`config.mk`:
```
export PLATFORM = ihp-sg13g2
export DESIGN_NAME = modbus_rtu_rx_framer
export DESIGN_NICKNAME = d
export VERILOG_FILES = /design/src/rtl/rs485_pkg.sv /design/src/rtl/modbus_crc16.sv /design/src/rtl/modbus_rtu_rx_framer.sv
export SDC_FILE = /design/constraint.sdc
export NUM_CORES = 1
export LEC_CHECK = 0
export BUFFER_PORTS_ARGS = -buffer_cell sg13g2_buf_2
export CAP_MARGIN = 20
export CORE_MARGIN = 20
export CORE_UTILIZATION = 50
export DETAILED_ROUTE_END_ITERATION = 16
export PLACE_DENSITY = 0.86
export SETUP_SLACK_MARGIN = 0.4
export SKIP_CTS_REPAIR_TIMING = 1
export SLEW_MARGIN = 10
export SYNTH_ARGS = -nofsm -noshare
export SYNTH_HDL_FRONTEND = slang
export SYNTH_SLANG_ARGS = --single-unit
```
`constraint.sdc`:
```
create_clock -name i_clk -period 1.4 [get_ports i_clk]
set_input_delay 0.07 -clock i_clk [delete_from_list [all_inputs] [get_ports i_clk]]
set_output_delay 0.07 -clock i_clk [all_outputs]
set_load 0.03 [all_outputs]
```
`src/rtl/rs485_pkg.sv`:
```
// Shared definitions for the RS-485 / Modbus RTU screen interface:
// function codes, exception and frame-error codes, FSM states and the CRC16 step.
package rs485_pkg;

  localparam logic [7:0] FC_READ_HOLD    = 8'h03;
  localparam logic [7:0] FC_WRITE_SINGLE = 8'h06;

  localparam logic [7:0] EXC_ILLEGAL_FUNC  = 8'h01;
  localparam logic [7:0] EXC_ILLEGAL_VALUE = 8'h03;

  localparam logic [1:0] ERR_CRC   = 2'd0;
  localparam logic [1:0] ERR_GAP   = 2'd1;
  localparam logic [1:0] ERR_OVF   = 2'd2;
  localparam logic [1:0] ERR_SHORT = 2'd3;

  localparam logic [15:0] CRC_INIT = 16'hFFFF;
  localparam logic [15:0] CRC_POLY = 16'hA001;

  typedef enum logic [1:0] {
    S_WAIT_IDLE = 2'd0,
    S_IDLE      = 2'd1,
    S_RECV      = 2'd2,
    S_CHECK     = 2'd3
  } rx_state_e;

  // One byte of reflected Modbus CRC16, LSB of the byte shifted first.
  function automatic logic [15:0] crc16_byte(input logic [15:0] crc_in,
                                             input logic [7:0]  data);
    logic [15:0] c;
    c = crc_in ^ {8'h00, data};
    for (int i = 0; i < 8; i++) begin
      c = c[0] ? ((c >> 1) ^ CRC_POLY) : (c >> 1);
    end
    return c;
  endfunction

endpackage

```
`src/rtl/modbus_crc16.sv`:
```
// Byte-wide Modbus CRC16 accumulator; also used by the response transmitter.
// i_init together with i_valid seeds the register and folds the first byte in one cycle.
module modbus_crc16
  import rs485_pkg::*;
(
  input  logic        i_clk,
  input  logic        rst_n,
  input  logic        i_init,
  input  logic        i_valid,
  input  logic [7:0]  i_data,
  output logic [15:0] o_crc
);

  logic [15:0] crc_reg;

  always_ff @(posedge i_clk or negedge rst_n) begin
    if (!rst_n) begin
      crc_reg <= CRC_INIT;
    end else if (i_valid) begin
      crc_reg <= crc16_byte(i_init ? CRC_INIT : crc_reg, i_data);
    end else if (i_init) begin
      crc_reg <= CRC_INIT;
    end
  end

  assign o_crc = crc_reg;

endmodule

```
`src/rtl/modbus_rtu_rx_framer.sv`:
```
// Modbus RTU receive framer: delimits frames by bus silence, checks CRC and address,
// and decodes FC03/FC06 into a one-cycle command pulse (or exception / frame error).
module modbus_rtu_rx_framer
  import rs485_pkg::*;
#(
  parameter int         CLK_HZ     = 29_491_200,
  parameter int         BAUD       = 9600,
  parameter logic [7:0] SLAVE_ADDR = 8'h01,
  parameter int         MAX_LEN    = 16
) (
  input  logic        i_clk,
  input  logic        rst_n,
  input  logic [7:0]  i_rx_data,
  input  logic        i_rx_valid,
  input  logic        i_tx_busy,
  output logic        o_cmd_valid,
  output logic [7:0]  o_func,
  output logic [15:0] o_reg_addr,
  output logic [15:0] o_reg_data,
  output logic        o_broadcast,
  output logic        o_exc_valid,
  output logic [7:0]  o_exc_code,
  output logic        o_frame_err,
  output logic [1:0]  o_err_code
);

  // 64-bit intermediates: CLK_HZ*77 overflows a 32-bit int at the default clock.
  localparam longint T15_L   = (longint'(CLK_HZ) * 33) / (2 * longint'(BAUD));
  localparam longint T35_L   = (longint'(CLK_HZ) * 77) / (2 * longint'(BAUD));
  localparam int     T15_CYC = int'(T15_L);
  localparam int     T35_CYC = int'(T35_L);

  localparam int TMR_W = $clog2(T35_CYC + 1);
  localparam int CNT_W = $clog2(MAX_LEN + 1);
  localparam int IDX_W = $clog2(MAX_LEN);

  localparam logic [TMR_W-1:0] T15_T   = TMR_W'(T15_CYC);
  localparam logic [TMR_W-1:0] T35_T   = TMR_W'(T35_CYC);
  localparam logic [CNT_W-1:0] CNT_MAX = CNT_W'(MAX_LEN);
  localparam logic [CNT_W-1:0] LEN_MIN = CNT_W'(4);
  localparam logic [CNT_W-1:0] LEN_CMD = CNT_W'(8);

  rx_state_e         state_reg;
  logic [TMR_W-1:0]  timer_reg;
  logic [CNT_W-1:0]  cnt_reg;
  logic              ovf_reg;
  logic              gap_reg;
  logic [7:0]        buf_reg [MAX_LEN];
  logic [15:0]       crc_value;

  logic              timer_max;
  logic              gap_hit;
  logic              crc_init;
  logic              crc_valid;
  logic              store_en;

  logic              v_cmd;
  logic              v_exc;
  logic              v_err;
  logic [7:0]        v_exc_code;
  logic [1:0]        v_err_code;
  logic              frm_bcast;
  logic              frm_addr_ok;
  logic              frm_fc_known;

  assign timer_max = (timer_reg == T35_T);
  assign gap_hit   = (timer_reg > T15_T);

  // Byte acceptance and CRC control; transmitter echo is never accepted.
  always_comb begin
    crc_init  = 1'b0;
    crc_valid = 1'b0;
    store_en  = 1'b0;
    if (!i_tx_busy && i_rx_valid) begin
      case (state_reg)
        S_IDLE: begin
          crc_init  = 1'b1;
          crc_valid = 1'b1;
          store_en  = 1'b1;
        end
        S_RECV: begin
          crc_valid = 1'b1;
          store_en  = (cnt_reg < CNT_MAX);
        end
        default: ;
      endcase
    end
  end

  modbus_crc16 u_crc (
    .i_clk   (i_clk),
    .rst_n   (rst_n),
    .i_init  (crc_init),
    .i_valid (crc_valid),
    .i_data  (i_rx_data),
    .o_crc   (crc_value)
  );

  // Frame bytes live in a plain array; cnt_reg is always 0 in S_IDLE.
  always_ff @(posedge i_clk) begin
    if (store_en) begin
      buf_reg[cnt_reg[IDX_W-1:0]] <= i_rx_data;
    end
  end

  assign frm_bcast    = (buf_reg[0] == 8'h00);
  assign frm_addr_ok  = (buf_reg[0] == SLAVE_ADDR) || frm_bcast;
  assign frm_fc_known = (buf_reg[1] == FC_READ_HOLD) || (buf_reg[1] == FC_WRITE_SINGLE);

  // Frame verdict, evaluated during the single S_CHECK cycle; errors outrank decoding.
  always_comb begin
    v_cmd      = 1'b0;
    v_exc      = 1'b0;
    v_err      = 1'b0;
    v_exc_code = EXC_ILLEGAL_FUNC;
    v_err_code = ERR_CRC;
    if (cnt_reg < LEN_MIN) begin
      v_err      = 1'b1;
      v_err_code = ERR_SHORT;
    end else if (ovf_reg) begin
      v_err      = 1'b1;
      v_err_code = ERR_OVF;
    end else if (gap_reg) begin
      v_err      = 1'b1;
      v_err_code = ERR_GAP;
    end else if (crc_value != 16'h0000) begin
      v_err      = 1'b1;
      v_err_code = ERR_CRC;
    end else if (frm_addr_ok) begin
      if (frm_fc_known) begin
        if (cnt_reg == LEN_CMD) begin
          v_cmd = !(frm_bcast && (buf_reg[1] == FC_READ_HOLD));
        end else begin
          v_exc      = !frm_bcast;
          v_exc_code = EXC_ILLEGAL_VALUE;
        end
      end else begin
        v_exc      = !frm_bcast;
        v_exc_code = EXC_ILLEGAL_FUNC;
      end
    end
  end

  always_ff @(posedge i_clk or negedge rst_n) begin
    if (!rst_n) begin
      state_reg   <= S_WAIT_IDLE;
      timer_reg   <= '0;
      cnt_reg     <= '0;
      ovf_reg     <= 1'b0;
      gap_reg     <= 1'b0;
      o_cmd_valid <= 1'b0;
      o_func      <= 8'h00;
      o_reg_addr  <= 16'h0000;
      o_reg_data  <= 16'h0000;
      o_broadcast <= 1'b0;
      o_exc_valid <= 1'b0;
      o_exc_code  <= 8'h00;
      o_frame_err <= 1'b0;
      o_err_code  <= 2'd0;
    end else begin
      o_cmd_valid <= 1'b0;
      o_exc_valid <= 1'b0;
      o_frame_err <= 1'b0;
      if (i_tx_busy) begin
        state_reg <= S_WAIT_IDLE;
        timer_reg <= '0;
        cnt_reg   <= '0;
        ovf_reg   <= 1'b0;
        gap_reg   <= 1'b0;
      end else begin
        if (i_rx_valid) begin
          timer_reg <= '0;
        end else if (!timer_max) begin
          timer_reg <= timer_reg + 1'b1;
        end

        case (state_reg)
          S_WAIT_IDLE: begin
            if (!i_rx_valid && timer_max) begin
              state_reg <= S_IDLE;
            end
          end
          S_IDLE: begin
            if (i_rx_valid) begin
              cnt_reg   <= CNT_W'(1);
              ovf_reg   <= 1'b0;
              gap_reg   <= 1'b0;
              state_reg <= S_RECV;
            end
          end
          S_RECV: begin
            // A byte in the same cycle as the silence limit still belongs to this frame.
            if (i_rx_valid) begin
              if (cnt_reg == CNT_MAX) begin
                ovf_reg <= 1'b1;
              end else begin
                cnt_reg <= cnt_reg + 1'b1;
              end
              if (gap_hit) begin
                gap_reg <= 1'b1;
              end
            end else if (timer_max) begin
              state_reg <= S_CHECK;
            end
          end
          S_CHECK: begin
            if (v_cmd) begin
              o_cmd_valid <= 1'b1;
              o_func      <= buf_reg[1];
              o_reg_addr  <= {buf_reg[2], buf_reg[3]};
              o_reg_data  <= {buf_reg[4], buf_reg[5]};
              o_broadcast <= frm_bcast;
            end
            if (v_exc) begin
              o_exc_valid <= 1'b1;
              o_exc_code  <= v_exc_code;
            end
            if (v_err) begin
              o_frame_err <= 1'b1;
              o_err_code  <= v_err_code;
            end
            cnt_reg   <= '0;
            ovf_reg   <= 1'b0;
            gap_reg   <= 1'b0;
            state_reg <= S_IDLE;
          end
          default: state_reg <= S_WAIT_IDLE;
        endcase
      end
    end
  end

endmodule

```
`ihp-sg13g2_excerpts/config.mk`:
```
# Some lines of ihp-sg13g2/config.mk
# The design's config.mk overrides what is set with ?=.
export DONT_USE_CELLS += \
sg13g2_lgcp_1 \
sg13g2_sighold \
sg13g2_slgcp_1 \
sg13g2_dfrbp_2
export IO_PLACER_V ?= Metal2
export IO_PLACER_H ?= Metal3
export MIN_ROUTING_LAYER    ?= Metal2
export MAX_ROUTING_LAYER    ?= Metal5
```
`ihp-sg13g2_excerpts/tech.lef`:
```
# Some lines of ihp-sg13g2/lef/sg13g2_tech.lef
LAYER Metal2
  TYPE ROUTING ;
  DIRECTION VERTICAL ;
  PITCH 0.48 ;
  WIDTH 0.20 ;
END Metal2
LAYER Metal3
  TYPE ROUTING ;
  DIRECTION HORIZONTAL ;
  PITCH 0.42 ;
  WIDTH 0.20 ;
END Metal3
LAYER Metal4
  TYPE ROUTING ;
  DIRECTION VERTICAL ;
  PITCH 0.48 ;
  WIDTH 0.20 ;
END Metal4
LAYER Metal5
  TYPE ROUTING ;
  DIRECTION HORIZONTAL ;
  PITCH 0.42 ;
  WIDTH 0.20 ;
END Metal5
# Some lines of ihp-sg13g2/lef/sg13g2_stdcell.lef
SITE CoreSite
  CLASS CORE ;
  SIZE 0.48 BY 3.78 ;
END CoreSite
```
`ihp-sg13g2_excerpts/setRC.tcl`:
```
# Some lines of ihp-sg13g2/setRC.tcl
# kohm/um and pF/um, for estimates until the routed wires are extracted.
set_layer_rc -layer Metal2 -resistance 2.53519E-03 -capacitance 1.69121E-04
set_layer_rc -layer Metal3 -resistance 1.54329E-03 -capacitance 1.82832E-04
set_layer_rc -layer Metal4 -resistance 6.31424E-04 -capacitance 1.66454E-04
set_layer_rc -layer Metal5 -resistance 6.84051E-04 -capacitance 8.57431E-05
set_wire_rc -signal -resistance 2.07259E-03 -capacitance 1.73072E-04
set_wire_rc -clock -resistance 2.48603E-03 -capacitance 1.44812E-04
```
`ihp-sg13g2_excerpts/cells.lib`:
```
/* Excerpt of the cell library that the flow read, with its values unchanged. It holds, for a
   selection of cell families, the type with the most instances after synthesis of the first run. It
   also covers part of the worst setup path after layout of the first run. Delay tables are given
   for some arcs of that path, cut to the rows and columns near its slews and loads. Of an arc's
   conditions, only those that set its delay on the path are kept. Everything else is left out. */
/* ihp-sg13g2/lib/sg13g2_stdcell_typ_1p20V_25C.lib */
library (sg13g2_stdcell_typ_1p20V_25C) {
  delay_model : table_lookup;
  capacitive_load_unit (1,pf);
  leakage_power_unit : "1pW";
  time_unit : "1ns";
  voltage_unit : "1V";
  input_threshold_pct_fall : 50;
  input_threshold_pct_rise : 50;
  nom_temperature : 25;
  nom_voltage : 1.2;
  output_threshold_pct_fall : 50;
  output_threshold_pct_rise : 50;
  slew_lower_threshold_pct_fall : 20;
  slew_lower_threshold_pct_rise : 20;
  slew_upper_threshold_pct_fall : 80;
  slew_upper_threshold_pct_rise : 80;
  operating_conditions (sg13g2_stdcell_typ_1p20V_25C) {
    process : 1;
    temperature : 25;
    voltage : 1.2;
  }
  lu_table_template (TIMING_DELAY_7x7ds1) {
    variable_1 : input_net_transition;
    variable_2 : total_output_net_capacitance;
  }
  cell (sg13g2_buf_1) {
    area : 7.2576;
    pin (X) {
      direction : "output";
      function : "A";
      timing () {
        related_pin : "A";
        timing_sense : positive_unate;
        timing_type : combinational;
        cell_rise (TIMING_DELAY_7x7ds1) {
          index_1 ("0.0186, 0.0966, 0.174");
          index_2 ("0.001, 0.0234, 0.039");
          values ( \
            "0.0497009, 0.115315, 0.158891", \
            "0.0829743, 0.149228, 0.192875", \
            "0.103788, 0.170779, 0.214343" \
          );
        }
      }
    }
    pin (A) {
      direction : "input";
      capacitance : 0.00226339;
    }
  }
  cell (sg13g2_dfrbpq_1) {
    area : 48.9888;
    cell_leakage_power : 510.516;
    pin (Q) {
      direction : "output";
      function : "IQ";
    }
    pin (CLK) {
      direction : "input";
      capacitance : 0.00276968;
    }
    pin (D) {
      direction : "input";
      capacitance : 0.00141962;
    }
    pin (RESET_B) {
      direction : "input";
      capacitance : 0.00508666;
    }
    ff (IQ,IQN) {
      clear : "RESET_B'";
      clocked_on : "CLK";
      next_state : "D";
    }
  }
  cell (sg13g2_dfrbpq_2) {
    area : 50.8032;
    pin (Q) {
      direction : "output";
      function : "IQ";
      timing () {
        related_pin : "CLK";
        timing_sense : non_unate;
        timing_type : rising_edge;
        cell_fall (TIMING_DELAY_7x7ds1) {
          index_1 ("0.0186, 0.0966");
          index_2 ("0.001, 0.0468, 0.078");
          values ( \
            "0.166796, 0.229169, 0.264228", \
            "0.204373, 0.266674, 0.301771" \
          );
        }
      }
    }
    pin (CLK) {
      direction : "input";
      capacitance : 0.00277906;
    }
    pin (D) {
      direction : "input";
      capacitance : 0.00142328;
    }
    pin (RESET_B) {
      direction : "input";
      capacitance : 0.00513072;
    }
    ff (IQ,IQN) {
      clear : "RESET_B'";
      clocked_on : "CLK";
      next_state : "D";
    }
  }
  cell (sg13g2_mux2_1) {
    area : 18.144;
    cell_leakage_power : 246.339;
    pin (X) {
      direction : "output";
      function : "(!S*A0)+(S*A1)";
      timing () {
        related_pin : "S";
        timing_sense : positive_unate;
        timing_type : combinational;
        when : "(!A0 * A1)";
        cell_rise (TIMING_DELAY_7x7ds1) {
          index_1 ("0.0186, 0.0966");
          index_2 ("0.001, 0.0234");
          values ( \
            "0.0808728, 0.150152", \
            "0.113414, 0.183284" \
          );
        }
      }
    }
    pin (A0) {
      direction : "input";
      capacitance : 0.00278055;
    }
    pin (A1) {
      direction : "input";
      capacitance : 0.00288461;
    }
    pin (S) {
      direction : "input";
      capacitance : 0.00505031;
    }
  }
  cell (sg13g2_nand2_1) {
    area : 7.2576;
    cell_leakage_power : 81.2456;
    pin (Y) {
      direction : "output";
      function : "!(A*B)";
    }
    pin (A) {
      direction : "input";
      capacitance : 0.00288593;
    }
    pin (B) {
      direction : "input";
      capacitance : 0.00297812;
    }
  }
  cell (sg13g2_nand4_1) {
    area : 10.8864;
    pin (Y) {
      direction : "output";
      function : "!(A*B*C*D)";
      timing () {
        related_pin : "C";
        timing_sense : negative_unate;
        timing_type : combinational;
        cell_fall (TIMING_DELAY_7x7ds1) {
          index_1 ("0.0186, 0.0966, 0.174");
          index_2 ("0.001, 0.0234");
          values ( \
            "0.0791897, 0.257114", \
            "0.10484, 0.287102", \
            "0.122763, 0.31317" \
          );
        }
      }
    }
    pin (A) {
      direction : "input";
      capacitance : 0.00287103;
    }
    pin (B) {
      direction : "input";
      capacitance : 0.00301034;
    }
    pin (C) {
      direction : "input";
      capacitance : 0.00302907;
    }
    pin (D) {
      direction : "input";
      capacitance : 0.00299934;
    }
  }
  cell (sg13g2_nor2_1) {
    area : 7.2576;
    cell_leakage_power : 82.9235;
    pin (Y) {
      direction : "output";
      function : "!(A+B)";
    }
    pin (A) {
      direction : "input";
      capacitance : 0.00304068;
    }
    pin (B) {
      direction : "input";
      capacitance : 0.00291906;
    }
  }
  cell (sg13g2_o21ai_1) {
    area : 9.072;
    pin (Y) {
      direction : "output";
      function : "!((A1+A2)*B1)";
      timing () {
        related_pin : "A2";
        timing_sense : negative_unate;
        timing_type : combinational;
        cell_rise (TIMING_DELAY_7x7ds1) {
          index_1 ("0.0186, 0.0966");
          index_2 ("0.001, 0.0234, 0.039");
          values ( \
            "0.0584838, 0.216364, 0.323736", \
            "0.0878974, 0.251992, 0.359716" \
          );
        }
      }
    }
    pin (A1) {
      direction : "input";
      capacitance : 0.00337155;
    }
    pin (A2) {
      direction : "input";
      capacitance : 0.0033406;
    }
    pin (B1) {
      direction : "input";
      capacitance : 0.00320963;
    }
  }
  cell (sg13g2_xor2_1) {
    area : 14.5152;
    pin (X) {
      direction : "output";
      function : "(A^B)";
      timing () {
        related_pin : "B";
        timing_sense : positive_unate;
        timing_type : combinational;
        when : "!A";
        cell_rise (TIMING_DELAY_7x7ds1) {
          index_1 ("0.0966, 0.174");
          index_2 ("0.001, 0.0234");
          values ( \
            "0.106176, 0.236836", \
            "0.127468, 0.258204" \
          );
        }
      }
    }
    pin (A) {
      direction : "input";
      capacitance : 0.00574527;
    }
    pin (B) {
      direction : "input";
      capacitance : 0.00513561;
    }
  }
}
```
# ---- Yosys cells after proc, flatten, opt, wreduce, memory -nomap -nowiden
# Memories as Yosys holds them, arrays and structs flattened. A register that Yosys moved wholly into a read port is not among the register bits.
# Index checks and enable logic that the tools add are counted.
# Widths: inputs -> output; s select.
dict set report classes {
  n_reduce_logical 25
  eq_ne 18
  n_mul 0
  n_mux 78
  n_div 0
  bitwise 10
  order_cmp 3
  shift 0
  n_addsub 2
}
# cell n
set op_table {}
lappend op_table {{$mux 16} 10}
lappend op_table {{$mux 17} 3}
lappend op_table {{$mux 8} 6}
lappend op_table {{$mux 1} 42}
lappend op_table {{$ne 3x3->1 const B} 9}
lappend op_table {{$not 2->3} 8}
lappend op_table {{$mux 5} 4}
lappend op_table {{$add 17x1->17 const B} 1}
lappend op_table {{$eq 17x17->1 const B} 1}
lappend op_table {{$gt 17x16->1 const B} 1}
lappend op_table {{$mux 2} 8}
lappend op_table {{$reduce_and 4->1} 4}
lappend op_table {{$reduce_bool 16->1} 1}
lappend op_table {{$xor 16x8->16} 1}
lappend op_table {{$pmux 5 s3} 1}
lappend op_table {{$reduce_and 3->1} 3}
lappend op_table {{$eq 8x1->1 const B} 1}
lappend op_table {{$eq 8x2->1 const B} 1}
lappend op_table {{$eq 8x3->1 const B} 1}
lappend op_table {{$logic_not 1->1} 8}
lappend op_table {{$logic_not 8->1} 1}
lappend op_table {{$pmux 2 s4} 1}
lappend op_table {{$pmux 1 s3} 2}
lappend op_table {{$add 5x1->5 const B} 1}
lappend op_table {{13 further kinds} 17}
dict set report word_totals {
  mem_count 1
  ram_bits 128
  mem_bits_ro 0
  regBits 64
  word_cells 150
  latchBits 0
  input_bits 12
}
# name words width rd rd_ports_with_merged_regs write_ports line
set mem_list {}
lappend mem_list {buf_reg 16 8 6 4 1 modbus_rtu_rx_framer.sv:48} ;# logic [7:0] buf_reg [MAX_LEN];

# ---- Longest topological paths before layout
# Gate-level depths: netlist of the first run.
dict set report logic_depth {
  ltp_word 22
  depth_mapped 10
}

# ---- Modules after synthesis
# Synthesis of the first run repeated with hierarchy kept, for this count alone.
dict set report hier_totals {
  cells_unflattened 553
  hier_area_um2 11434.1
}
# mod seq_area_each_um2 n_inst cells_per_inst area_per_inst_um2
set by_module_without_submodules {}
lappend by_module_without_submodules {modbus_rtu_rx_framer 5976.6 1 424 9594.4}
lappend by_module_without_submodules {modbus_crc16 783.8 1 129 1839.7}

# ---- Least setup slack after synthesis of the first run
# Ideal clock, no wire load.
dict set report synth_path {
  path_type {register to register}
  start {register timer_reg[0]}
  end {register timer_reg[15]}
  t_required_ps 1278
  path_slack_ps 26
  t_arrival_ps 1252
  path_stages_with_launch 11
  synth_period_minus_slack_ps 1374
  setup_ps 122
  cell_sequence {dfrbpq_1 buf_4 and4_1 buf_1 nand4_1 nor2_1 and2_1 buf_4 nand4_1 xor2_1 nor2_1}
}
dict set report synth_between {
  elab_chain_len 4
  elab_cells_between_ends 6
  classes_between {1 x add/sub; 2 x eq/ne; 3 x mux}
}
# element line
set synth_lines {}
lappend synth_lines {{start, declared} modbus_rtu_rx_framer.sv:44} ;# logic [TMR_W-1:0] timer_reg;
lappend synth_lines {{start signal, assigned} modbus_rtu_rx_framer.sv:174} ;# timer_reg <= timer_reg + 1'b1;
lappend synth_lines {{$add 17x1->17} modbus_rtu_rx_framer.sv:174}
lappend synth_lines {{$mux 17} modbus_rtu_rx_framer.sv:173} ;# end else if (!timer_max) begin
lappend synth_lines {{$mux 17} modbus_rtu_rx_framer.sv:171} ;# if (i_rx_valid) begin
lappend synth_lines {{$mux 17} modbus_rtu_rx_framer.sv:164} ;# if (i_tx_busy) begin
# Parallel ways exist; a longest one is shown, timed or not. The select of a mux whose other input is x is not followed.
# A chain may end at the register's enable or synchronous reset.

# ---- Final worst setup path of the first run
dict set report layout_path {
  start {register state_reg[1]}
  end {register u_crc.crc_reg[0], in the netlist u_crc.o_crc[0]}
}
dict set report layout_between {
  elab_chain_len 15
  elab_cells_between_ends 26
  classes_between {2 x eq/ne; 14 x mux; 9 x bitwise; 1 x reduce/logical}
}
# element line
set layout_lines {}
lappend layout_lines {{start, declared} modbus_rtu_rx_framer.sv:43} ;# rx_state_e state_reg;
lappend layout_lines {{start signal, assigned} modbus_rtu_rx_framer.sv:146} ;# state_reg <= S_WAIT_IDLE;
lappend layout_lines {{start signal, assigned} modbus_rtu_rx_framer.sv:165} ;# state_reg <= S_WAIT_IDLE;
lappend layout_lines {{start signal, assigned} modbus_rtu_rx_framer.sv:180} ;# state_reg <= S_IDLE;
lappend layout_lines {{$eq 2x1->1} modbus_rtu_rx_framer.sv:75} ;# case (state_reg)
lappend layout_lines {{$mux 1} modbus_rtu_rx_framer.sv:75}
lappend layout_lines {{$mux 1} modbus_rtu_rx_framer.sv:74} ;# if (!i_tx_busy && i_rx_valid) begin
lappend layout_lines {{$mux 16} modbus_crc16.sv:20} ;# crc_reg <= crc16_byte(i_init ? CRC_INIT : crc_reg, i_data);
lappend layout_lines {{$xor 16x8->16} rs485_pkg.sv:30} ;# c = crc_in ^ {8'h00, data};
lappend layout_lines {{$mux 16 / $not 2->3 (equally long branches) (7 in series)} --}
lappend layout_lines {{$not 2->3 (no source line) / $mux 16 (equally long branches)} --}
lappend layout_lines {{$mux 16} rs485_pkg.sv:32} ;# c = c[0] ? ((c >> 1) ^ CRC_POLY) : (c >> 1);
lappend layout_lines {{$mux 16 *} modbus_crc16.sv:19} ;# end else if (i_valid) begin
lappend layout_lines {{end signal, assigned} modbus_crc16.sv:20}
lappend layout_lines {{end, declared} modbus_crc16.sv:14} ;# logic [15:0] crc_reg;
# Mark *: on every way between the ends. The rest lies on a longest branch, timed or not.

# ---- Cells and area after synthesis of the first run, for the excerpt's cell types
# cell n total_area_um2
set synth_cell_usage {}
lappend synth_cell_usage {dfrbpq_1 138 6760.5}
lappend synth_cell_usage {mux2_1 87 1578.5}
lappend synth_cell_usage {nor2_1 40 290.3}
lappend synth_cell_usage {nand2_1 36 261.3}
lappend synth_cell_usage {buf_1 26 188.7}
lappend synth_cell_usage {o21ai_1 25 226.8}
lappend synth_cell_usage {xor2_1 23 333.8}
lappend synth_cell_usage {nand4_1 10 108.9}
lappend synth_cell_usage {{other types (22)} 149 1634.5}
lappend synth_cell_usage {total 534 11383.3}

# ---- Cell delays on the worst setup path of the routed design of the first run
# Extracted parasitics: loads include the wires, and delays are computed at the effective capacitance, not at the whole load.
dict set report layout_path_start {
  path_type {register to register}
  launch_clk_at_ns 0.3626
}
# cell arc edges input_wire_delay_ns input_slew_ns output_load_pF arc_delay_ns t_out_ns
set layout_arcs {}
lappend layout_arcs {dfrbpq_2 {CLK -> Q} {rise -> fall} 0.0000 0.0263 0.0172 0.1925 0.5551}
lappend layout_arcs {nand2b_2 {A_N -> Y} {fall -> fall} 0.0002 0.0392 0.0103 0.1155 0.6708}
lappend layout_arcs {o21ai_1 {A2 -> Y} {fall -> rise} 0.0001 0.0466 0.0103 0.1356 0.8065}
lappend layout_arcs {xnor2_1 {B -> Y} {rise -> rise} 0.0002 0.1346 0.0120 0.1572 0.9638}
lappend layout_arcs {xor2_1 {B -> X} {rise -> rise} 0.0002 0.1370 0.0150 0.1986 1.1627}
lappend layout_arcs {xor2_1 {B -> X} {rise -> rise} 0.0003 0.1511 0.0083 0.1640 1.3269}
lappend layout_arcs {buf_1 {A -> X} {rise -> rise} 0.0000 0.0961 0.0084 0.1045 1.4315}
lappend layout_arcs {mux2_1 {S -> X} {rise -> rise} 0.0002 0.0448 0.0060 0.1073 1.5389}
lappend layout_arcs {nand4_1 {C -> Y} {rise -> fall} 0.0001 0.0419 0.0028 0.1010 1.6400}
dict set report layout_capture {
  t_arrival_ns 1.6400
  t_required_ns 1.6284
  path_slack_ns -0.0116
}

==> run metrics, run 1 <==
first-pass GRT wire length 32,300 um; total gr overflow 0; Reg area 0.00678 mm2; final worst slack -11.6 ps; worst skew pair latency 360 ps; placed inst area 0.0125 mm2; die area 0.0364 mm2; filler instances 884; TritonCTS Buffers 49; routed vias/inst 6.08; Routed Antenna Nets 0; first drt pass iteration count 4; grt Metal4 use 0.000865; CP Data Arrival Time 1640 ps; detailed-route wire length 23,400 um; Final #Nets 783; PwrDens 731 mW/mm2; DP HPWL 14,600 um; vias in the first global route 4,567; dpl ws -30.7 ps; final hold vios 1; Final setup viols 1; static leakage 0.605 uW; initial antenna violation count 0; RD Place Congestion 0.505; Synth Register Bits 138; crit-path most repeated cell xor2_1; Synth top area share 0.594; HP Class input pin to register; Sw Share 0.167; CP Launch Point state_reg[1]; largest net degree at the start of global routing 17; fmax 708 MHz; routed wirelength normalized by instance count 30.0 um; Initial DRC Count 264; All-Layer GR Usage 0.0779; peak supply drop 0.00420 V; Initial Util 0.512; proportion of layout cells with a drive suffix above 1 0.251; clk_skew 5.45 ps; CP peak stage delay 200 ps; Clock power frac 0.452; Core Box Area 0.0222 mm2; Internal 9040 uW; CTS clk-pin slew, worst paths 30 ps; # Taps 0; Largest register FFs 48; Die W 191 um; Final Cell Area 0.0149 mm2; Logic pwr share 0.045; area delta synth->final 30.5%; CTS Buffer Depth 3; Setup CP Type register to register; violated checks hold timing, fanout limit, setup timing; Final min period 1410 ps; CTS sink cnt 138; max-cap violations 0; Metal2 Use GR 0.212; RSZ-0062 raised after global routing yes; most common cell after layout, fill and taps aside dfrbpq_1; Slew HR 0.881; Yosys warning count 1; max-fanout violation count 1; synth top area cells dfrbpq_1 (59%), mux2_1 (14%), xnor2_1 (3.3%); R2R Path Start state_reg[1]; status finished, violations left; total power 10,900 uW; crit-path cells nand2b_2 -> o21ai_1 -> xnor2_1 -> xor2_1 -> xor2_1 -> buf_1 -> mux2_1 -> nand4_1; CTS root buf buf_8; CP max-delay cell xor2_1; Fin Setup TNS -11.6 ps; Buffers on Ports 59; num rows 39; Slew @ Worst Pin 299 ps; Unique masters post-synth 30; min-delay src i_rx_valid; CP Capture Type register; largest area contributor in the netlist dfrbpq_1; synthesized area 0.0114 mm2; Mapped Cells 534; Metal3 global-route usage 0.111; Flop pwr share 0.503; share of the yosys chip area belonging to registers 0.594; # diodes 0; critical-path maximum fanout 3; most frequent cells in the layout dfrbpq_1 (127), mux2_1 (86), buf_1 (81); global routing's busiest layer Metal2; vias 4,740; Avg Cell Area, Syn 21.3 um2; Residual DRC 0; multi-input logic area 0.00425 mm2; I/O pin count 66; Die Height 191 um; H-tree levels 5; minimum hold slack -38.9 ps; nature of the critical path startpoint register; CP Data Required Time 1630 ps; CTS tree done; crit share post-route 1.01; Net Sw Power 1820 uW; Final Max Slew Viols 0
cell usage after synthesis:
master and instances:
nand3b_1 4, a21o_1 1, nand4_1 10, tielo 1, xor2_1 23, or3_1 3
buf_2 9, xnor2_1 26, nor2b_1 14, buf_8 5, buf_1 26, and3_1 2
nand2_1 36, buf_4 4, and2_1 5, and4_1 7, nand3_1 9, nand2b_1 4
nor3_1 7, a22oi_1 6, a21oi_1 14, nor2_1 40, nor4_1 3, dfrbpq_1 138
nand2b_2 2, or2_1 8, inv_1 14, tiehi 1, mux2_1 87, o21ai_1 25
stage by stage:
| stage | utilization | cells |
|---|---|---|
| floorplan | - | 586 |
| detailed placement | 0.561 | 667 |
| finish | 0.669 | 780 |
| global placement | 0.561 | 667 |
| global route | 0.669 | 780 |
| CTS | 0.631 | 727 |
routing by layer:
| layer | vias to the layer above | wire length (um) |
|---|---|---|
| Metal1 | 2341 | - |
| Metal2 | 2256 | 13500 |
| Metal3 | 143 | 9100 |
| Metal4 | 0 | 820 |
| Metal5 | - | 0 |
logic make-up after synthesis:
group | after synthesis | synth area share
mux | 87 | 0.139
other cells | 2 | 0.00128
flops | 138 | 0.594
buf+inv | 58 | 0.0459
simple gates | 154 | 0.120
xor+xnor | 49 | 0.0625
compound gates | 46 | 0.0379
layout make-up:
| class | instances | area share |
|---|---|---|
| inverters | 14 | 0.00562 |
| clock buffers | 50 | 0.102 |
| repair buffers | 178 | 0.120 |
| clock inverters | 10 | 0.00366 |
| tie cells | 54 | 0.0264 |
| multi-input cells | 336 | 0.286 |
| flip-flops and latches | 138 | 0.456 |
worst max-delay path, delay by kind of cell (launching register included):
family                    cells  cell delay, ps
muxes                         1             110
and+or+nand+nor               2             220
xor gates and xnor gates      3             520
DFF                           1             190
AOI/OAI and AO/OA             1             140
buffers and inverters         1             100
path summary, 6_finish.rpt:
kind                       depth (start not counted)        endpoint  slack (ps)
max                                                8  u_crc.o_crc[0]         -10
min                                                3    state_reg[1]         -40
max reg2reg                                        8  u_crc.o_crc[0]         -10
min reg2reg                                        1       o_func[6]         280
max in group asynchronous                          4  u_crc.o_crc[0]         530
min in group asynchronous                          2   o_reg_addr[0]         310
power by group through the flow:
stage | Combinational, uW | Clock (uW) | Sequential (uW)
2_1_floorplan | 291 | 0 | 5500
3_3_place_gp | 389 | 0 | 5500
3_5_place_dp | 402 | 0 | 5500
4_1_cts | 410 | 4900 | 5460
5_1_grt | 528 | 5100 | 5470
6_report | 486 | 4910 | 5460
Power figures use the tool's default switching activity.
==> run 2, diff against run 1 <==
--- a/config.mk
+++ b/config.mk
@@ -7,6 +7,7 @@
 export LEC_CHECK = 0
 export BUFFER_PORTS_ARGS = -buffer_cell sg13g2_buf_2
 export CAP_MARGIN = 20
+export CORE_ASPECT_RATIO = 1.4
 export CORE_MARGIN = 20
 export CORE_UTILIZATION = 50
 export DETAILED_ROUTE_END_ITERATION = 16
==> run metrics, run 2 (same netlist as run 1, synthesis figures left out) <==
status finished, violations left (unchanged); violated checks fanout limit, setup timing (was hold timing, fanout limit, setup timing); worst skew pair latency 370 ps (was 360 ps); HP Class input pin to register (unchanged); RD Place Congestion 0.527 (was 0.505); largest net degree at the start of global routing 17 (unchanged); most frequent cells in the layout dfrbpq_1 (129), mux2_1 (86), buf_2 (76) (was dfrbpq_1 (127), mux2_1 (86), buf_1 (81)); Internal 9030 uW (was 9040 uW); CTS clk-pin slew, worst paths 30 ps (about the same); vias 5,052 (was 4,740); filler instances 815 (was 884); fmax 673 MHz (was 708 MHz); Buffers on Ports 59 (unchanged); Logic pwr share 0.047 (was 0.045); Slew @ Worst Pin 332 ps (was 299 ps); Initial DRC Count 367 (was 264); final worst slack -86.8 ps (was -11.6 ps); Die W 168 um (was 191 um); I/O pin count 66 (unchanged); peak supply drop 0.0166 V (was 0.00420 V); placed cell count 672 (was 667); detailed-route wire length 25,900 um (was 23,400 um); # Taps 0 (unchanged); Initial Util 0.515 (was 0.512); RSZ-0062 raised after global routing yes (unchanged); PwrDens 719 mW/mm2 (was 731 mW/mm2); Clock power frac 0.451 (was 0.452); Final #Nets 784 (was 783); critical-path maximum fanout 4 (was 3); proportion of layout cells with a drive suffix above 1 0.273 (was 0.251); Flop pwr share 0.501 (was 0.503); first drt pass iteration count 5 (was 4); Core Box Area 0.0221 mm2 (was 0.0222 mm2); CP Capture Type register (unchanged); area delta synth->final 33.2% (was 30.5%); static leakage 0.597 uW (was 0.605 uW); Final min period 1490 ps (was 1410 ps); first-pass GRT wire length 32,700 um (was 32,300 um); nature of the critical path startpoint register (unchanged); CTS Buffer Depth 3 (unchanged); num rows 46 (was 39); initial antenna violation count 0 (unchanged); All-Layer GR Usage 0.0793 (was 0.0779); Sw Share 0.171 (was 0.167); TritonCTS Buffers 49 (unchanged); Reg area 0.00678 mm2 (about the same); clk_skew 11.7 ps (was 5.45 ps); CTS sink cnt 138 (unchanged); dpl ws -42.9 ps (was -30.7 ps); Net Sw Power 1870 uW (was 1820 uW); Slew HR 0.868 (was 0.881); max-fanout violation count 1 (unchanged); final hold vios 0 (was 1); CP bufs+invs 0 (was 1); DP HPWL 15,000 um (was 14,600 um); CTS tree done (unchanged); Largest register FFs 48 (unchanged); # diodes 0 (unchanged); Setup CP Type register to register (unchanged); final std cells w/o fill 780 (unchanged); crit-path cells nand2b_2 -> o21ai_1 -> xnor2_1 -> xor2_1 -> xor2_1 -> xnor2_1 -> o21ai_1 (was nand2b_2 -> o21ai_1 -> xnor2_1 -> xor2_1 -> xor2_1 -> buf_1 -> mux2_1 -> nand4_1); Largest delay share family, worst path XOR/XNOR gates (unchanged); crit share post-route 1.06 (was 1.01); routed vias/inst 6.48 (was 6.08); CTS root buf buf_8 (unchanged); Die Height 219 um (was 191 um); Fin Setup TNS -232 ps (was -11.6 ps); CP max-delay cell xor2_1 (unchanged); CP Data Required Time 1610 ps (was 1630 ps); Post-Route Utilization 0.686 (was 0.669); H-tree levels 5 (unchanged); Residual DRC 0 (unchanged); routed wirelength normalized by instance count 33.2 um (was 30.0 um); CP Data Arrival Time 1700 ps (was 1640 ps); most common cell after layout, fill and taps aside dfrbpq_1 (unchanged); die area 0.0366 mm2 (was 0.0364 mm2); total power 10,900 uW (about the same); total gr overflow 0 (unchanged); Final Max Slew Viols 0 (unchanged); CP peak stage delay 260 ps (was 200 ps); vias in the first global route 4,551 (was 4,567); Routed Antenna Nets 0 (unchanged); max-cap violations 0 (unchanged); Final setup viols 4 (was 1); multi-input logic area 0.00428 mm2 (was 0.00425 mm2)
## run 2: changes by cell type in the layout (fill, tap and decap cells not counted), moves of 3 or more
cell | previous run | this run
buf_1 | 81 | 73
buf_16 | 17 | 24
buf_2 | 72 | 76
buf_4 | 4 | 1
buf_8 | 48 | 51
dlygate4sd3_1 | 6 | 3
nor2b_1 | 13 | 7
nor2b_2 | 1 | 7
## run 2: tightest hold or removal path, cell delays in order
cell and delay [ps]:
buf_2 100, inv_1 60, o21ai_1 50, a21oi_1 60
## run 2: path summary, 6_finish.rpt
path	from	end	slack [ps]	cells past startpoint
hold / removal	i_rx_valid	state_reg[0]	10	4
setup / recovery	state_reg[1]	u_crc.o_crc[15]	-90	7
max in group asynchronous	rst_n	o_reg_addr[7]	610	4
hold reg to reg	o_func[6]	o_func[6]	290	1
setup reg to reg	state_reg[1]	u_crc.o_crc[15]	-90	7
min in group asynchronous	rst_n	timer_reg[9]	340	2
## run 2: layer usage
metal	share of wire	wire length (um)	vias to the layer above	GRT usage
Metal1	-	-	2357	-
Metal2	0.57	14700	2449	0.220
Metal3	0.35	9180	246	0.105
Metal4	0.077	1980	0	0.00757
Metal5	0	0	-	0
## run 2: cell type report
| cell class | instances | share of cell area |
|---|---|---|
| Sequential cell | 138 | 0.447 |
| Multi-Input combinational cell | 336 | 0.282 |
| Timing Repair Buffer | 179 | 0.137 |
| Clock buffer | 49 | 0.0992 |
| Tie cell | 54 | 0.0258 |
| Inverter | 14 | 0.00550 |
| Clock inverter | 10 | 0.00359 |
## run 2: through the flow
stage,hold WS [ps],instance area (um2)
detailed placement,267,12500
global route,15.0,15200
floorplan,167,12000
CTS,-40.5,14100
global placement,266,12500
finish,12.5,15200
## run 2: power by group through the flow
stage	registers, uW	clock network (uW)	logic (uW)
3_5_place_dp	5500	0	401
5_1_grt	5470	5090	548
3_3_place_gp	5500	0	385
4_1_cts	5460	4860	407
6_report	5470	4920	514
2_1_floorplan	5500	0	291
==> run 3, diff against run 2 <==
--- a/config.mk
+++ b/config.mk
@@ -11,8 +11,9 @@
 export CORE_MARGIN = 20
 export CORE_UTILIZATION = 50
 export DETAILED_ROUTE_END_ITERATION = 16
+export GPL_TIMING_DRIVEN = 1
 export PLACE_DENSITY = 0.86
-export SETUP_SLACK_MARGIN = 0.4
+export SETUP_SLACK_MARGIN = 0.3
 export SKIP_CTS_REPAIR_TIMING = 1
 export SLEW_MARGIN = 10
 export SYNTH_ARGS = -nofsm -noshare
==> run metrics, run 3 (same netlist as run 1, synthesis figures left out) <==
critical-path maximum fanout 4 (unchanged); total gr overflow 0 (unchanged); Initial Util 0.515 (unchanged); Slew HR 0.889 (was 0.868); Reg2Reg Depth 8 (was 7); DP HPWL 15,100 um (was 15,000 um); reg2reg end u_crc.o_crc[15] (unchanged); H-tree levels 5 (unchanged); crit share post-route 1.05 (was 1.06); CTS root buf buf_8 (unchanged); All-Layer GR Usage 0.0817 (was 0.0793); internal reg-to-reg setup slack -70 ps (was -90 ps); Final Max Slew Viols 0 (unchanged); CP Data Required Time 1630 ps (was 1610 ps); first-pass GRT wire length 33,600 um (was 32,700 um); RSZ-0062 raised after global routing yes (unchanged); Residual DRC 0 (unchanged); CP Data Arrival Time 1700 ps (about the same); most common cell after layout, fill and taps aside dfrbpq_1 (unchanged); CTS sink cnt 138 (unchanged); # diodes 0 (unchanged); detailed-route wire length 23,800 um (was 25,900 um); CTS Buffer Depth 3 (unchanged); Initial DRC Count 290 (was 367); Hold Crit Endpoint u_crc.o_crc[7] (was state_reg[0]); first drt pass iteration count 4 (was 5); die area 0.0366 mm2 (unchanged); Die Height 219 um (unchanged); dpl ws 26.4 ps (was -42.9 ps); RD Place Congestion 0.523 (was 0.527); Final setup viols 2 (was 4); Routed Antenna Nets 0 (unchanged); final hold vios 0 (unchanged); Setup CP Type register to register (unchanged); most frequent cells in the layout dfrbpq_1 (125), mux2_1 (86), buf_1 (78) (was dfrbpq_1 (129), mux2_1 (86), buf_2 (76)); final worst slack -70.5 ps (was -86.8 ps); Hold Path Depth 4 (unchanged); Final min period 1470 ps (was 1490 ps); I/O pin count 66 (unchanged); CTS tree done (unchanged); total power 10,800 uW (was 10,900 uW); static leakage 0.602 uW (was 0.597 uW); CP Launch Point state_reg[1] (unchanged); R2R Path Start state_reg[1] (unchanged); violated checks fanout limit, setup timing (unchanged); max-cap violations 0 (unchanged); status finished, violations left (unchanged); Final Cell Area 0.0148 mm2 (was 0.0152 mm2); worst skew pair latency 370 ps (about the same); peak supply drop 0.00502 V (was 0.0166 V); Slew @ Worst Pin 278 ps (was 332 ps); Die W 168 um (unchanged); area delta synth->final 30.4% (was 33.2%); initial antenna violation count 0 (unchanged); proportion of layout cells with a drive suffix above 1 0.247 (was 0.273); Final #Nets 780 (was 784); routed wirelength normalized by instance count 30.6 um (was 33.2 um); Largest register FFs 48 (unchanged); CP Capture Type register (unchanged); Buffers on Ports 59 (unchanged); largest net degree at the start of global routing 17 (unchanged); placed inst area 0.0125 mm2 (about the same); PwrDens 730 mW/mm2 (was 719 mW/mm2); max-fanout violation count 1 (unchanged); Fin Setup TNS -132 ps (was -232 ps); num rows 46 (unchanged); Core Box Area 0.0221 mm2 (unchanged); # Taps 0 (unchanged); vias in the first global route 4,592 (was 4,551); routed vias/inst 6.19 (was 6.48); CTS clk-pin slew, worst paths 30 ps (about the same); min-delay src i_rx_data[0] (was i_rx_valid); HP Class input pin to register (unchanged); vias 4,805 (was 5,052); clk_skew 12.3 ps (was 11.7 ps); nature of the critical path startpoint register (unchanged); TritonCTS Buffers 49 (unchanged); fmax 680 MHz (was 673 MHz)
## run 3: where the power goes
part,internal (uW),switching [uW]
Combinational,203,284
Sequential,5430,36.6
Clock,3400,1480
## run 3: per-layer routing
| metal | GRT usage | share of wire | routed length, um | vias to the layer above |
|---|---|---|---|---|
| Metal5 | 0 | 0.000084 | 2 | - |
| Metal4 | 0 | 0.044 | 1050 | 2 |
| Metal3 | 0.105 | 0.36 | 8600 | 152 |
| Metal2 | 0.239 | 0.59 | 14100 | 2301 |
| Metal1 | - | - | - | 2350 |
## run 3: worst max-delay path by stage
stage / endpoint / slack, ps
floorplan: timer_reg[16] / 100
global route: u_crc.o_crc[0] / -110
detailed placement: u_crc.o_crc[0] / 30
CTS: o_reg_addr[10] / 20
finish: u_crc.o_crc[15] / -70
global placement: o_reg_addr[6] / 70
## run 3: area by class of cell
class	instances	area, um2
fill	862	7280
multi-input combinational	336	4220
timing repair buffer	175	1790
sequential	138	6780
clock buffer	49	1500
tie	54	392
clock inverter	10	54.4
inverter	14	90.7
## run 3: critical path: stages, from the launching register on
cell and delay (ps):
dfrbpq_1 190, nand2b_2 130, o21ai_1 160, xnor2_1 180, xor2_1 190, xor2_1 140, buf_2 130, xnor2_1 90
o21ai_1 120
## run 3: stage by stage
stage,hold slack [ps],instances,util
after floorplan,167,586,-
after CTS,-67.2,731,0.636
after global routing,53.0,776,0.671
final,54.4,776,0.671
after global placement,266,672,0.565
after detailed placement,269,672,0.565
